## src/rtl/mov8_sequencer.sv

```systemverilog
// Register-to-register move sequencer: drives one-hot source select, pulses the
// destination load, then releases load before select.
module mov8_sequencer #(
    parameter int unsigned SETTLE = 2,
    parameter int unsigned LOAD_W = 2
) (
    input  logic       clk,
    input  logic       reset,
    input  logic       start,
    input  logic [2:0] src,
    input  logic [2:0] dst,
    output logic [7:0] sel,
    output logic [7:0] ld,
    output logic [7:0] led_sel,
    output logic [7:0] led_ld,
    output logic       busy,
    output logic       done,
    output logic       err
);

    localparam int unsigned CNT_W  = 4;
    localparam int unsigned CODE_W = 3;
    localparam int unsigned LINE_W = 8;

    localparam logic [CNT_W-1:0] SETTLE_INIT = CNT_W'(SETTLE - 1);
    localparam logic [CNT_W-1:0] LOAD_INIT   = CNT_W'(LOAD_W - 1);

    localparam logic [2:0] S_IDLE     = 3'd0;
    localparam logic [2:0] S_SELECT   = 3'd1;
    localparam logic [2:0] S_LOAD     = 3'd2;
    localparam logic [2:0] S_RELEASE  = 3'd3;
    localparam logic [2:0] S_DONE     = 3'd4;
    localparam logic [2:0] S_DONE_ERR = 3'd5;

    logic [2:0]        state_q, state_d;
    logic [CNT_W-1:0]  cnt_q, cnt_d;
    logic [CODE_W-1:0] src_q, src_d;
    logic [CODE_W-1:0] dst_q, dst_d;
    logic [LINE_W-1:0] sel_q, sel_d;
    logic [LINE_W-1:0] ld_q, ld_d;
    logic              busy_q, busy_d;
    logic              done_q, done_d;
    logic              err_q, err_d;

    // Outputs are derived from the next state so they line up with the state they describe.
    always_comb begin
        state_d = state_q;
        cnt_d   = cnt_q;
        src_d   = src_q;
        dst_d   = dst_q;

        case (state_q)
            S_IDLE: begin
                if (start) begin
                    src_d = src;
                    dst_d = dst;
                    if (src != dst) begin
                        state_d = S_SELECT;
                        cnt_d   = SETTLE_INIT;
                    end else begin
                        state_d = S_DONE_ERR;
                    end
                end
            end
            S_SELECT: begin
                if (cnt_q == '0) begin
                    state_d = S_LOAD;
                    cnt_d   = LOAD_INIT;
                end else begin
                    cnt_d = cnt_q - CNT_W'(1);
                end
            end
            S_LOAD: begin
                if (cnt_q == '0) begin
                    state_d = S_RELEASE;
                end else begin
                    cnt_d = cnt_q - CNT_W'(1);
                end
            end
            S_RELEASE:  state_d = S_DONE;
            S_DONE:     state_d = S_IDLE;
            S_DONE_ERR: state_d = S_IDLE;
            default:    state_d = S_IDLE;
        endcase

        sel_d  = '0;
        ld_d   = '0;
        busy_d = (state_d != S_IDLE);
        done_d = (state_d == S_DONE) || (state_d == S_DONE_ERR);
        err_d  = (state_d == S_DONE_ERR);
        if ((state_d == S_SELECT) || (state_d == S_LOAD) || (state_d == S_RELEASE)) begin
            sel_d = LINE_W'(1) << src_d;
        end
        if (state_d == S_LOAD) begin
            ld_d = LINE_W'(1) << dst_d;
        end
    end

    always_ff @(posedge clk) begin
        if (reset) begin
            state_q <= S_IDLE;
            cnt_q   <= '0;
            src_q   <= '0;
            dst_q   <= '0;
            sel_q   <= '0;
            ld_q    <= '0;
            busy_q  <= 1'b0;
            done_q  <= 1'b0;
            err_q   <= 1'b0;
        end else begin
            state_q <= state_d;
            cnt_q   <= cnt_d;
            src_q   <= src_d;
            dst_q   <= dst_d;
            sel_q   <= sel_d;
            ld_q    <= ld_d;
            busy_q  <= busy_d;
            done_q  <= done_d;
            err_q   <= err_d;
        end
    end

    assign sel     = sel_q;
    assign ld      = ld_q;
    assign led_sel = sel_q;
    assign led_ld  = ld_q;
    assign busy    = busy_q;
    assign done    = done_q;
    assign err     = err_q;

endmodule

```

## config.mk

```make
export PLATFORM = ihp-sg13g2
export DESIGN_NAME = mov8_sequencer
export DESIGN_NICKNAME = d
export VERILOG_FILES = /design/src/rtl/mov8_sequencer.sv
export SDC_FILE = /design/constraint.sdc
export NUM_CORES = 1
export LEC_CHECK = 0
export ABC_AREA = 1
export BUFFER_PORTS_ARGS = -buffer_cell sg13g2_buf_2
export CAP_MARGIN = 20
export CORE_MARGIN = 20
export CORE_UTILIZATION = 26
export DETAILED_ROUTE_END_ITERATION = 16
export PLACE_DENSITY_LB_ADDON = 0.12
export SLEW_MARGIN = 0
export SYNTH_ARGS = -nofsm -noshare
export SYNTH_HDL_FRONTEND = slang
export SYNTH_SLANG_ARGS = --single-unit
```

## constraint.sdc

```tcl
create_clock -name clk -period 2.43 [get_ports clk]
set_input_delay 0.243 -clock clk [delete_from_list [all_inputs] [get_ports clk]]
set_output_delay 0.243 -clock clk [all_outputs]
set_load 0.1 [all_outputs]
```

; ---- Yosys cells after proc, flatten, opt, wreduce, memory -nomap -nowiden
; Index checks and enable logic that the tools add are counted.
[totals]
ff_bits = 32
latchBits = 0
ram_bits = 0
rom_bits = 0
in_bits = 9
elab_cells = 50
memories = 0
[classes]
addsub = 1
multipliers = 0
div = 0
magnitude_cmp = 0
eq_ne = 12
shifts = 2
n_mux = 14
bitwise_logic = 2
reduce_logical = 10
[ops]
columns = cell, count
row1 = 3-bit two-way mux, 8
row2 = 4-bit two-way mux, 4
row3 = "1-bit by 3-bit << shifter with 8-bit output, first input constant", 2
row4 = "3-bit by 2-bit == test with 1-bit output, second input constant", 4
row5 = 3-bit one-hot mux with 4 select lines, 1
row6 = 4-bit one-hot mux with 3 select lines, 1
row7 = "3-bit by 1-bit == test with 1-bit output, second input constant", 2
row8 = "3-bit == test, second input constant", 2
row9 = "2-bit inequality test, second input constant", 3
row10 = 3-bit nonzero test, 2
row11 = 4-bit zero test, 1
row12 = 4-bit AND reduction, 1
row13 = 2-bit OR reduction, 2
row14 = "4-bit by 1-bit subtractor with 4-bit output, second input constant", 1
row15 = 3-bit zero test, 1
row16 = 1-bit logical OR, 3
row17 = 3-bit inequality test, 1
row18 = 1-bit NOT, 2

; ---- Longest topological paths before layout
; Gate-level depths: netlist of run 1.
[depth]
word_depth = 9
ltp_mapped = 10
depth_no_buf = 10

; ---- Least setup slack after synthesis of run 1
; Ideal clock, no wire load.
[synth_path]
path_kind = register to register
startpoint = register, netlist name done
endpoint = register sel_q[0] (netlist: led_sel[0])
arrival_time_ps = 1140
setup_slack_ps = 1168
path_stages_with_launch = 11
n_path_buf = 0
path_cell_list = dfrbpq_1 inv_1 nand3_1 inv_1 nand2_1 nand2_2 nor2b_2 nand2_2 nand3_1 nand2_2 nor2b_1
[synth_rtl]
columns = element, line
row1 = end signal: assignment, 115  ; sel_q <= sel_d;
row2 = end: declaration, 39  ; logic [LINE_W-1:0] sel_q, sel_d;

; ---- Worst setup path in the final report of run 1
[layout_path]
startpoint = register state_q[0]
endpoint = register sel_q[4] (netlist: led_sel[4])
[layout_between]
elab_chain_len = 7
[layout_lines]
columns = element, line
row1 = start: declaration, 35  ; logic [2:0] state_q, state_d;
row2 = start signal: assignment, 111  ; state_q <= state_d;
row3 = "3-bit by 2-bit == test with 1-bit output, or another cell as far along", 52  ; case (state_q)
row4 = 3-bit one-hot mux with 4 select lines, 52
row5 = 3-bit by 1-bit == test with 1-bit output or 3-bit by 2-bit == test with 1-bit output (tied branches), 91  ; if ((state_d == S_SELECT) || (state_d == S_LOAD) || (state_d == S_RELEASE)) begin
row6 = 1-bit logical OR (2 in series), 91
row7 = 1-bit NOT (no source line), --
row8 = 2-bit OR reduction (no source line), --
; Several ways; a longest one is shown, not always the timed one.
; A chain may end at the register's enable or synchronous reset.

==> run summary, run 1 <==
Slew Viols, Final: 0
Worst-path maximum fanout: 8
Count of final setup violators: 0
Initial DRC Count: 48
Resized Gates After CTS: 0
Main combinational cell family by area after synthesis: simple AND/OR/NAND/NOR gates
Drt pass-1 iters: 3
Worst setup SP type: register
Post-Syn Area: 2610 µm²
Status: completed
Design area: 3250 µm²
Placeable Area: 9430 µm²
Initial antenna violation count: 0
Util after Layout: 34.4%
Clock Latency Late Sink: 0.22 ns
Die height: 140 µm
Min Tclk post-route: 1.31 ns
PwrDens: 508 nW/µm²
Footprint of the multi-input gates: 875 µm²
Nets: 240
Rel. slew slack: 88.5%
Filler cell count: 637
H-tree depth: 3
XOR/XNOR share of the synthesized area: 2.22%
Fmax: 765 MHz
CP required: 2.53 ns
Seq/Total Area, Yosys: 58.1%
Chip Width: 140 µm
Core Rows: 25
Simple-Gate Fraction of Synth Area: 27.8%
Warnings, synthesis: 1
Distinct cells, synth: 21
Global-route wire length before repair: 7.03 mm
Max-fanout violation count: 0
CP Capture Type: register
RSZ-0062 raised after global routing: no
Setup Buffers After CTS: 0
Total die area: 19700 µm²
Clock Tree Root: buf_4
Starting Density: 27.7%
Number of diodes: 0
GPL Wtd Cong: 0.519
Yosys reg bits: 31
Tcrit/Tclk final: 53.8%
Total track usage: 3.51%
Post-Route WL: 4.69 mm
CP arrival: 1.41 ns
Placed Area: 3110 µm²
Type of the worst min-delay path: primary input to register
Mux cell area share after synthesis: 0%
Clock Tree Buf Depth: 2
IO Pins: 44
Wire per inst: 20.4 µm
DRT antenna net count: 0
Fin Clk Skew: 0.00383 ns
Gr ovfl total: 0
Clk slew on worst S/H paths: 0.04 ns
Synth Instances: 162
Hold Buf Count CTS: 0
Crit Path Class: register to register
Worst vdd ir: 2.49 mV
Compound-Gate Fraction of Synth Area: 3.47%
DRC viols: 0
Vias in the first global route: 1165
Worst-Margin Slew: 0.287 ns
CTS buffer count: 9
Max-cap violations: 0
DP HPWL: 3.81 mm
Share of cells above drive strength 1: 28.3%
N_taps: 0
Seq. cell area: 1520 µm²
Clock Sinks: 31
Largest net degree at the start of global routing: 9
IO buf count: 43
CTS tree: done
Vias post-DR: 1045
Syn Area/Cell: 16.1 µm²
Setup TNS: 0 ns
Final Hold Viols: 0
Synth-to-layout area growth: 24.3%
Static leakage: 395 nW
Via density: 4.54
[where the power goes]
| group | internal (mW) | switching, mW |
|---|---|---|
| logic | 0.179 | 0.383 |
| registers | 0.807 | 0.0261 |
| clock network | 0.136 | 0.119 |
| total | 1.12 | 0.528 |
[layer usage]
metal   wire (µm)  track usage, %  up-vias
Metal3       2300            6.53        2
Metal2       2380            7.61      424
Metal5          0               0        -
Metal4          9               0        0
Metal1          -               -      619
[per-stage QoR]
step | instances | worst slack (ns) | hold slack (ns) | power (mW)
floorplan | 192 | 1.17 | 0.307 | 1.31
global placement | 220 | 1.07 | 0.332 | 1.41
detailed placement | 220 | 1.07 | 0.336 | 1.41
CTS | 230 | 1.12 | 0.181 | 1.67
global route | 230 | 0.994 | 0.178 | 1.74
finish | 230 | 1.12 | 0.188 | 1.65
[registers in the layout, indices dropped and copies added (netlist names)]
name,cells
busy,1
cnt_q,4
src_q,3
err,1
done,1
led_sel,8
dst_q,3
state_q,2
ld,8
[placed cells by master, fill, tap and decap left out]
cell type / count
buf_2: 43
dfrbpq_1: 31
tiehi: 31
nor2_1: 20
nor2b_1: 20
nand2_1: 14
inv_1: 13
nand3_1: 9
buf_4: 9
o21ai_1: 8
nand2_2: 6
nand2b_1: 6
xnor2_1: 4
nor2_2: 3
inv_2: 2
and2_1: 2
a21oi_1: 2
buf_1: 2
inv_4: 1
nor2b_2: 1
or3_1: 1
nor3_1: 1
nand4_1: 1
[synth_stat cells, drive strengths merged]
cell / number / area share [%]
buf: 17 / 4.7
and2: 2 / 0.69
nor2: 23 / 6.8
o21ai: 8 / 2.8
nor2b: 21 / 7.4
nand2b: 6 / 2.1
nand2: 20 / 6.4
or3: 1 / 0.49
nor3: 1 / 0.35
nand4: 1 / 0.42
tiehi: 1 / 0.28
a21oi: 2 / 0.69
dfrbpq: 31 / 58
xnor2: 4 / 2.2
inv: 15 / 3.5
nand3: 9 / 3.1
[worst paths after layout]
kind	start	end	slack, ns	cells after the start
max	state_q[0]	led_sel[4]	1.12	9
min	reset	src_q[2]	0.19	2
max reg2reg	state_q[0]	led_sel[4]	1.12	9
min reg2reg	cnt_q[0]	cnt_q[0]	0.34	2
[worst max-delay path: stages (launching register included)]
cell and delay (ns):
dfrbpq_1 0.20, nor2_2 0.06, inv_1 0.05, nor2_2 0.16, inv_4 0.05, buf_1 0.14, o21ai_1 0.21, inv_1 0.08
nor2_1 0.11, nor2b_1 0.12
[layout make-up]
class	instances	area share (%)
sequential	31	46.7
clock buffer	9	4.02
clock inverter	1	0.168
timing repair buffer	45	12.5
inverter	15	2.79
multi-input combinational	98	26.9
tie	31	6.92
[cell families (layout without fill, tap and decap cells)]
logic type / Yosys count / in the layout
compound gates: 10 / 10
xor+xnor: 4 / 4
buf+inv: 32 / 70
flops: 31 / 31
other cells: 1 / 31
simple gates: 84 / 84
Note: power is estimated with default switching activity, not from simulation.
==> run 2: changes to the inputs <==
--- a/config.mk
+++ b/config.mk
@@ -5,7 +5,7 @@
 export SDC_FILE = /design/constraint.sdc
 export NUM_CORES = 1
 export LEC_CHECK = 0
-export ABC_AREA = 1
+export ABC_AREA = 0
 export BUFFER_PORTS_ARGS = -buffer_cell sg13g2_buf_2
 export CAP_MARGIN = 20
 export CORE_MARGIN = 20
==> constraint.sdc (replaced) <==
create_clock -name clk -period 1.2 [get_ports clk]
set_input_delay 0.12 -clock clk [delete_from_list [all_inputs] [get_ports clk]]
set_output_delay 0.12 -clock clk [all_outputs]
set_load 0.1 [all_outputs]
==> run 2 against run 1 <==
Effect of this change: setup slack worse by 1.0 ns; clock power increased by 130%; non-clock buffer count rose by 18; synthesized cell count rose by 5.6%; critical endpoint is now led_sel[7]; largest power group unchanged.
==> run summary, run 2 <==
Tcrit/Tclk final: 93.7% (was 53.8%)
Util after Layout: 35.4% (was 34.4%)
Clock power frac: 21.1% (was 15.5%)
Synth area leaders: dfrbpq_1 54%, a21oi_1 6.1%, buf_1 4.9% (was dfrbpq_1 58%, nor2b_1 6.9%, nor2_1 5.6%)
Worst setup SP type: register (unchanged)
Warnings, synthesis: 1 (unchanged)
CP required: 1.31 ns (was 2.53 ns)
Worst-path maximum fanout: 8 (unchanged)
Placed Area: 3360 µm² (was 3110 µm²)
Seq/Total Area, Yosys: 54.0% (was 58.1%)
FF-to-FF Start: state_q[0] (unchanged)
Synth Instances: 171 (was 162)
Type of the worst min-delay path: primary input to register (unchanged)
Clk slew on worst S/H paths: 0.04 ns (about the same)
Max-fanout violation count: 0 (unchanged)
Chip Width: 144 µm (was 140 µm)
Yosys reg bits: 31 (unchanged)
CTS tree: done (unchanged)
Static leakage: 420 nW (was 395 nW)
R2R depth: 7 (was 9)
Max-cap violations: 0 (unchanged)
Core Rows: 26 (was 25)
Gr ovfl total: 0 (unchanged)
Slew Viols, Final: 0 (unchanged)
Int Pwr: 2.06 mW (was 1.12 mW)
Clock Tree Buf Depth: 2 (unchanged)
Seq. cell area: 1520 µm² (about the same)
Most used flip-flop cell after synthesis: dfrbpq_1 (unchanged)
PwrDens: 781 nW/µm² (was 508 nW/µm²)
Clock Sinks: 31 (unchanged)
Placeable Area: 10200 µm² (was 9430 µm²)
Count leader, synth: dfrbpq_1 (unchanged)
Fin Clk Skew: 0.00612 ns (was 0.00383 ns)
Count of final setup violators: 0 (unchanged)
Clock Tree Root: buf_4 (unchanged)
Share of cells above drive strength 1: 25.1% (was 28.3%)
Clock Latency Late Sink: 0.23 ns (was 0.22 ns)
CTS buffer count: 9 (unchanged)
Distinct cells, synth: 28 (was 21)
Most common cell after layout, fill and taps aside: buf_2 (unchanged)
Most frequent cells in the layout: 46 x buf_2, 31 x tiehi, 28 x dfrbpq_1 (was 43 x buf_2, 31 x dfrbpq_1, 31 x tiehi)
Fmax: 889 MHz (was 765 MHz)
Comb power frac: 23.7% (was 34.0%)
DRT antenna net count: 0 (unchanged)
Crit Path Class: register to register (unchanged)
Largest net degree at the start of global routing: 9 (unchanged)
Synth-to-layout area growth: 28.3% (was 24.3%)
H-tree depth: 3 (unchanged)
Initial antenna violation count: 0 (unchanged)
DRC viols: 0 (unchanged)
CP Capture Type: register (unchanged)
Status: completed (unchanged)
Hold Path Origin: reset (unchanged)
Post-synth top cells: 31 x dfrbpq_1, 19 x a21oi_1, 19 x buf_1, 16 x nor2_1 (was 31 x dfrbpq_1, 20 x nor2_1, 20 x nor2b_1, 17 x buf_1, 14 x nand2_1)
Drt pass-1 iters: 4 (was 3)
IO buf count: 43 (unchanged)
IO Pins: 44 (unchanged)
Mux cell area share after synthesis: 0.645% (was 0%)
Min-Delay Endpoint: cnt_q[3] (was src_q[2])
Total track usage: 3.83% (was 3.51%)
Total die area: 20700 µm² (was 19700 µm²)
Main combinational cell family by area after synthesis: simple AND/OR/NAND/NOR gates (unchanged)
Rel. slew slack: 90.9% (was 88.5%)
N_taps: 0 (unchanged)
Min Tclk post-route: 1.12 ns (was 1.31 ns)
Reg2reg setup slack: 0.08 ns (was 1.12 ns)
Seq pwr share: 55.2% (was 50.5%)
GPL Wtd Cong: 0.521 (was 0.519)
DP HPWL: 4.16 mm (was 3.81 mm)
Vias in the first global route: 1325 (was 1165)
Compound-Gate Fraction of Synth Area: 11.1% (was 3.47%)
Area leader, netlist: dfrbpq_1 (unchanged)
Vias post-DR: 1267 (was 1045)
Footprint of the multi-input gates: 1110 µm² (was 875 µm²)
Reg-to-Reg End: led_sel[7] (was led_sel[4])
Switching Share: 26.8% (was 32.0%)
Post-Route WL: 5.53 mm (was 4.69 mm)
Simple-Gate Fraction of Synth Area: 25.9% (was 27.8%)
Design area: 3610 µm² (was 3250 µm²)
Initial DRC Count: 35 (was 48)
Final Hold Viols: 0 (unchanged)
Syn Area/Cell: 16.4 µm² (was 16.1 µm²)
Hold depth: 2 (unchanged)
Starting Density: 27.6% (was 27.7%)
Wire per inst: 21.3 µm (was 20.4 µm)
Post-Syn Area: 2810 µm² (was 2610 µm²)
Setup TNS: 0 ns (unchanged)
Fin Hold WS: 0.0755 ns (was 0.188 ns)
Sw power: 0.755 mW (was 0.528 mW)
Nets: 263 (was 240)
Worst vdd ir: 4.46 mV (was 2.49 mV)
Filler cell count: 693 (was 637)
Die height: 144 µm (was 140 µm)
CP arrival: 1.23 ns (was 1.41 ns)
Via density: 4.89 (was 4.54)
Number of diodes: 0 (unchanged)
XOR/XNOR share of the synthesized area: 1.55% (was 2.22%)
Worst-Margin Slew: 0.227 ns (was 0.287 ns)
Synth top area share: 54.0% (was 58.1%)
Global-route wire length before repair: 8.55 mm (was 7.03 mm)
## run 2: changes by cell type after synthesis, moves of 3 or more
cell and delta:
a21o_1 +4, a21oi_1 +17, inv_1 -7, nand2_2 -5
nand3_1 -6, nand3b_1 +8, nor2_1 -4, nor2_2 -3
nor2b_1 -8, nor3_1 +4
## run 2: per-layer routing
metal	wire length (µm)	track usage, %	up-vias
Metal5	0	0	-
Metal3	2500	6.51	2
Metal2	3020	9.09	538
Metal4	4	0	0
Metal1	-	-	727
## run 2: worst max path at each step
| stage | startpoint | to | slack, ns |
|---|---|---|---|
| CTS | state_q[1] | led_sel[1] | 0.03 |
| global route | state_q[0] | led_sel[7] | -0.02 |
| finish | state_q[0] | led_sel[7] | 0.08 |
| global placement | state_q[1] | led_sel[4] | 0.01 |
| floorplan | done | ld[2] | 0.09 |
| detailed placement | state_q[1] | done | 0.003 |
## run 2: repair_timing
action	CTS	global route
hold buffers	0	0
setup endpoints to repair	4	16
pin swaps	1	4
setup buffers	2	5
hold endpoints to repair	0	0
gates resized for setup	0	6
## run 2: worst max-delay path: stages, from the launching register on
cell      delay, ns
dfrbpq_2       0.21
or2_1          0.14
nor3_2         0.14
buf_1          0.10
nand2_1        0.08
o21ai_1        0.11
buf_2          0.12
nor2b_1        0.09
## run 2: layout make-up
type	instances	area share, %
clock inverter	1	0.151
sequential	31	42.2
tie	31	6.23
clock buffer	15	4.83
timing repair buffer	63	15.0
multi-input combinational	113	30.8
inverter	5	0.754
## run 2: power groups by stage
stage	clock, mW	combinational [mW]	sequential [mW]
floorplan	0	0.381	1.67
global placement	0	0.637	1.57
detailed placement	0	0.635	1.57
CTS	0.623	0.644	1.55
global route	0.665	0.723	1.57
finish	0.595	0.667	1.56
## run 2: per-stage QoR
step / total power [mW] / std cells / worst slack, ns
2_1_floorplan: 2.05 / 201 / 0.0907
3_5_place_dp: 2.20 / 236 / 0.00264
4_1_cts: 2.82 / 254 / 0.0297
5_1_grt: 2.95 / 259 / -0.0210
6_report: 2.82 / 259 / 0.0753
3_3_place_gp: 2.21 / 235 / 0.0144
## run 2: cells by family (layout without fill, tap and decap cells)
family / count (synthesis) / after routing
xor+xnor: 3 / 3
other cells: 1 / 31
mux: 1 / 1
compound gates: 32 / 32
flops: 31 / 31
simple gates: 77 / 77
buf+inv: 26 / 84
==> run 3: changes to the inputs <==
--- a/config.mk
+++ b/config.mk
@@ -8,6 +8,7 @@
 export ABC_AREA = 0
 export BUFFER_PORTS_ARGS = -buffer_cell sg13g2_buf_2
 export CAP_MARGIN = 20
+export CORE_ASPECT_RATIO = 1.5
 export CORE_MARGIN = 20
 export CORE_UTILIZATION = 26
 export DETAILED_ROUTE_END_ITERATION = 16
@@ -16,3 +17,4 @@
 export SYNTH_ARGS = -nofsm -noshare
 export SYNTH_HDL_FRONTEND = slang
 export SYNTH_SLANG_ARGS = --single-unit
+export TNS_END_PERCENT = 5
==> run 3 against run 2 <==
Effect of this change: wire length down 4.2%; hold slack better by 0.016 ns; die area up 0.83%; final cell count down 3.1%; largest cell class unchanged; setup slack better by 0.030 ns.
==> run summary, run 3 (synthesis gave the netlist of run 2 again) <==
Type of the worst min-delay path: primary input to register (unchanged)
CP arrival: 1.20 ns (was 1.23 ns)
Clock Tree Buf Depth: 2 (unchanged)
Total power: 2.77 mW (was 2.82 mW)
Vias post-DR: 1246 (was 1267)
Wl on Metal2: 3.07 mm (was 3.02 mm)
Sw power: 0.725 mW (was 0.755 mW)
Status: completed (unchanged)
Most frequent cells in the layout: 44 x buf_2, 31 x tiehi, 30 x dfrbpq_1 (was 46 x buf_2, 31 x tiehi, 28 x dfrbpq_1)
Gr ovfl total: 0 (unchanged)
Cell family with most CP delay: simple AND/OR/NAND/NOR gates (unchanged)
Clock Latency Late Sink: 0.22 ns (was 0.23 ns)
Die height: 167 µm (was 144 µm)
Worst path bufs/invs: 1 (was 2)
Total die area: 20900 µm² (was 20700 µm²)
Worst vdd ir: 3.38 mV (was 4.46 mV)
Comb power frac: 23.0% (was 23.7%)
Worst-path maximum fanout: 8 (unchanged)
Clock Tree Root: buf_4 (unchanged)
H-tree depth: 3 (unchanged)
Static leakage: 422 nW (was 420 nW)
Clk slew on worst S/H paths: 0.04 ns (about the same)
Crit Path Class: register to register (unchanged)
Initial antenna violation count: 0 (unchanged)
Switching Share: 26.2% (was 26.8%)
Slew Viols, Final: 0 (unchanged)
Global-route wire length before repair: 8.26 mm (was 8.55 mm)
CP Capture Type: register (unchanged)
Most common cell after layout, fill and taps aside: buf_2 (unchanged)
Nets: 255 (was 263)
CTS tree: done (unchanged)
Clock Sinks: 31 (unchanged)
Placed Area: 3350 µm² (was 3360 µm²)
Fin Clk Skew: 0.00565 ns (was 0.00612 ns)
Crit path cell chain: nor2_1, nand3b_1, buf_4, or3_1, a21oi_1, nor2b_1 (was or2_1, nor3_2, buf_1, nand2_1, o21ai_1, buf_2, nor2b_1)
PwrDens: 781 nW/µm² (about the same)
Number of diodes: 0 (unchanged)
Fmax: 913 MHz (was 889 MHz)
Share of cells above drive strength 1: 23.9% (was 25.1%)
Chip Width: 125 µm (was 144 µm)
DRT antenna net count: 0 (unchanged)
Placeable Area: 10200 µm² (about the same)
DRC viols: 0 (unchanged)
Max-fanout violation count: 0 (unchanged)
WL Metal4: 13 µm (was 4 µm)
Synth-to-layout area growth: 25.9% (was 28.3%)
Count of final setup violators: 0 (unchanged)
GPL Wtd Cong: 0.488 (was 0.521)
Hold Buf Count CTS: 0 (unchanged)
Total track usage: 3.75% (was 3.83%)
Core Rows: 32 (was 26)
Max layer used: Metal5 (was Metal4)
Final Hold Viols: 0 (unchanged)
Int Pwr: 2.04 mW (was 2.06 mW)
Min Tclk post-route: 1.09 ns (was 1.12 ns)
Design area: 3540 µm² (was 3610 µm²)
Clock power frac: 20.9% (was 21.1%)
Via density: 4.96 (was 4.89)
N_taps: 0 (unchanged)
Initial DRC Count: 54 (was 35)
CTS buffer count: 9 (unchanged)
Worst-Margin Slew: 0.229 ns (was 0.227 ns)
Max-cap violations: 0 (unchanged)
CP max stage delay: 0.22 ns (was 0.21 ns)
Worst setup SP type: register (unchanged)
Tcrit/Tclk final: 91.2% (was 93.7%)
IO buf count: 43 (unchanged)
Seq pwr share: 56.1% (was 55.2%)
IO Pins: 44 (unchanged)
Largest net degree at the start of global routing: 9 (unchanged)
CP required: 1.30 ns (was 1.31 ns)
Reg2reg setup slack: 0.11 ns (was 0.08 ns)
Fin Hold WS: 0.0915 ns (was 0.0755 ns)
Post-Route WL: 5.29 mm (was 5.53 mm)
Wire per inst: 21.1 µm (was 21.3 µm)
Critical Path Slowest Stage Cell: dfrbpq_1 (was dfrbpq_2)
Rel. slew slack: 90.9% (about the same)
Drt pass-1 iters: 4 (unchanged)
Vias in the first global route: 1316 (was 1325)
RSZ-0062 raised after global routing: yes
DP HPWL: 4.26 mm (was 4.16 mm)
Metal3 WL post-DR: 2.20 mm (was 2.50 mm)
Starting Density: 27.5% (was 27.6%)
==> run 3: final timing paths <==
path                                 start         end  cells past startpoint
worst max-delay path            state_q[1]  led_sel[0]                      6
worst min-delay path                 reset    cnt_q[3]                      2
worst max register to register  state_q[1]  led_sel[0]                      6
worst min register to register    src_q[1]    src_q[1]                      2
==> run 3: repair_timing <==
action	CTS	global route
endpoints found under the setup margin	0	7
setup buffers	0	1
gates resized for setup	0	3
==> run 3: area by class of cell <==
type / instances / area [µm²]
clock buffer: 15 / 174
clock inverter: 1 / 5.44
fill: 717 / 6680
inverter: 5 / 27.2
multi-input combinational: 113 / 1100
sequential: 31 / 1520
tie: 31 / 225
timing repair buffer: 55 / 486
==> run 3: layer usage <==
metal	track usage [%]	vias to the layer above
Metal1	-	707
Metal2	9.72	533
Metal4	0	2
Metal3	5.73	4
Metal5	0	-
==> run 3: stage by stage <==
stage	setup WS [ns]	instances	util, %	TNS (ns)
final	0.105	251	34.7	0
after global routing	-0.00895	251	34.7	-0.00895
after CTS	0.00317	250	34.5	0
after detailed placement	0.0110	234	32.7	0
after global placement	0.00336	234	32.7	0
after floorplan	0.0907	201	-	0
==> run 3: worst register-to-register path: stages, from the launching register on <==
cell,delay [ns]
dfrbpq_1,0.22
nor2_1,0.13
nand3b_1,0.14
buf_4,0.13
or3_1,0.13
a21oi_1,0.11
nor2b_1,0.12
==> run 3: power by group through the flow <==
| stage | Sequential [mW] | Combinational, mW | Clock (mW) |
|---|---|---|---|
| after floorplan | 1.67 | 0.381 | 0 |
| after global placement | 1.57 | 0.637 | 0 |
| after detailed placement | 1.57 | 0.633 | 0 |
| after CTS | 1.55 | 0.635 | 0.608 |
| after global routing | 1.56 | 0.697 | 0.651 |
| final | 1.55 | 0.636 | 0.579 |
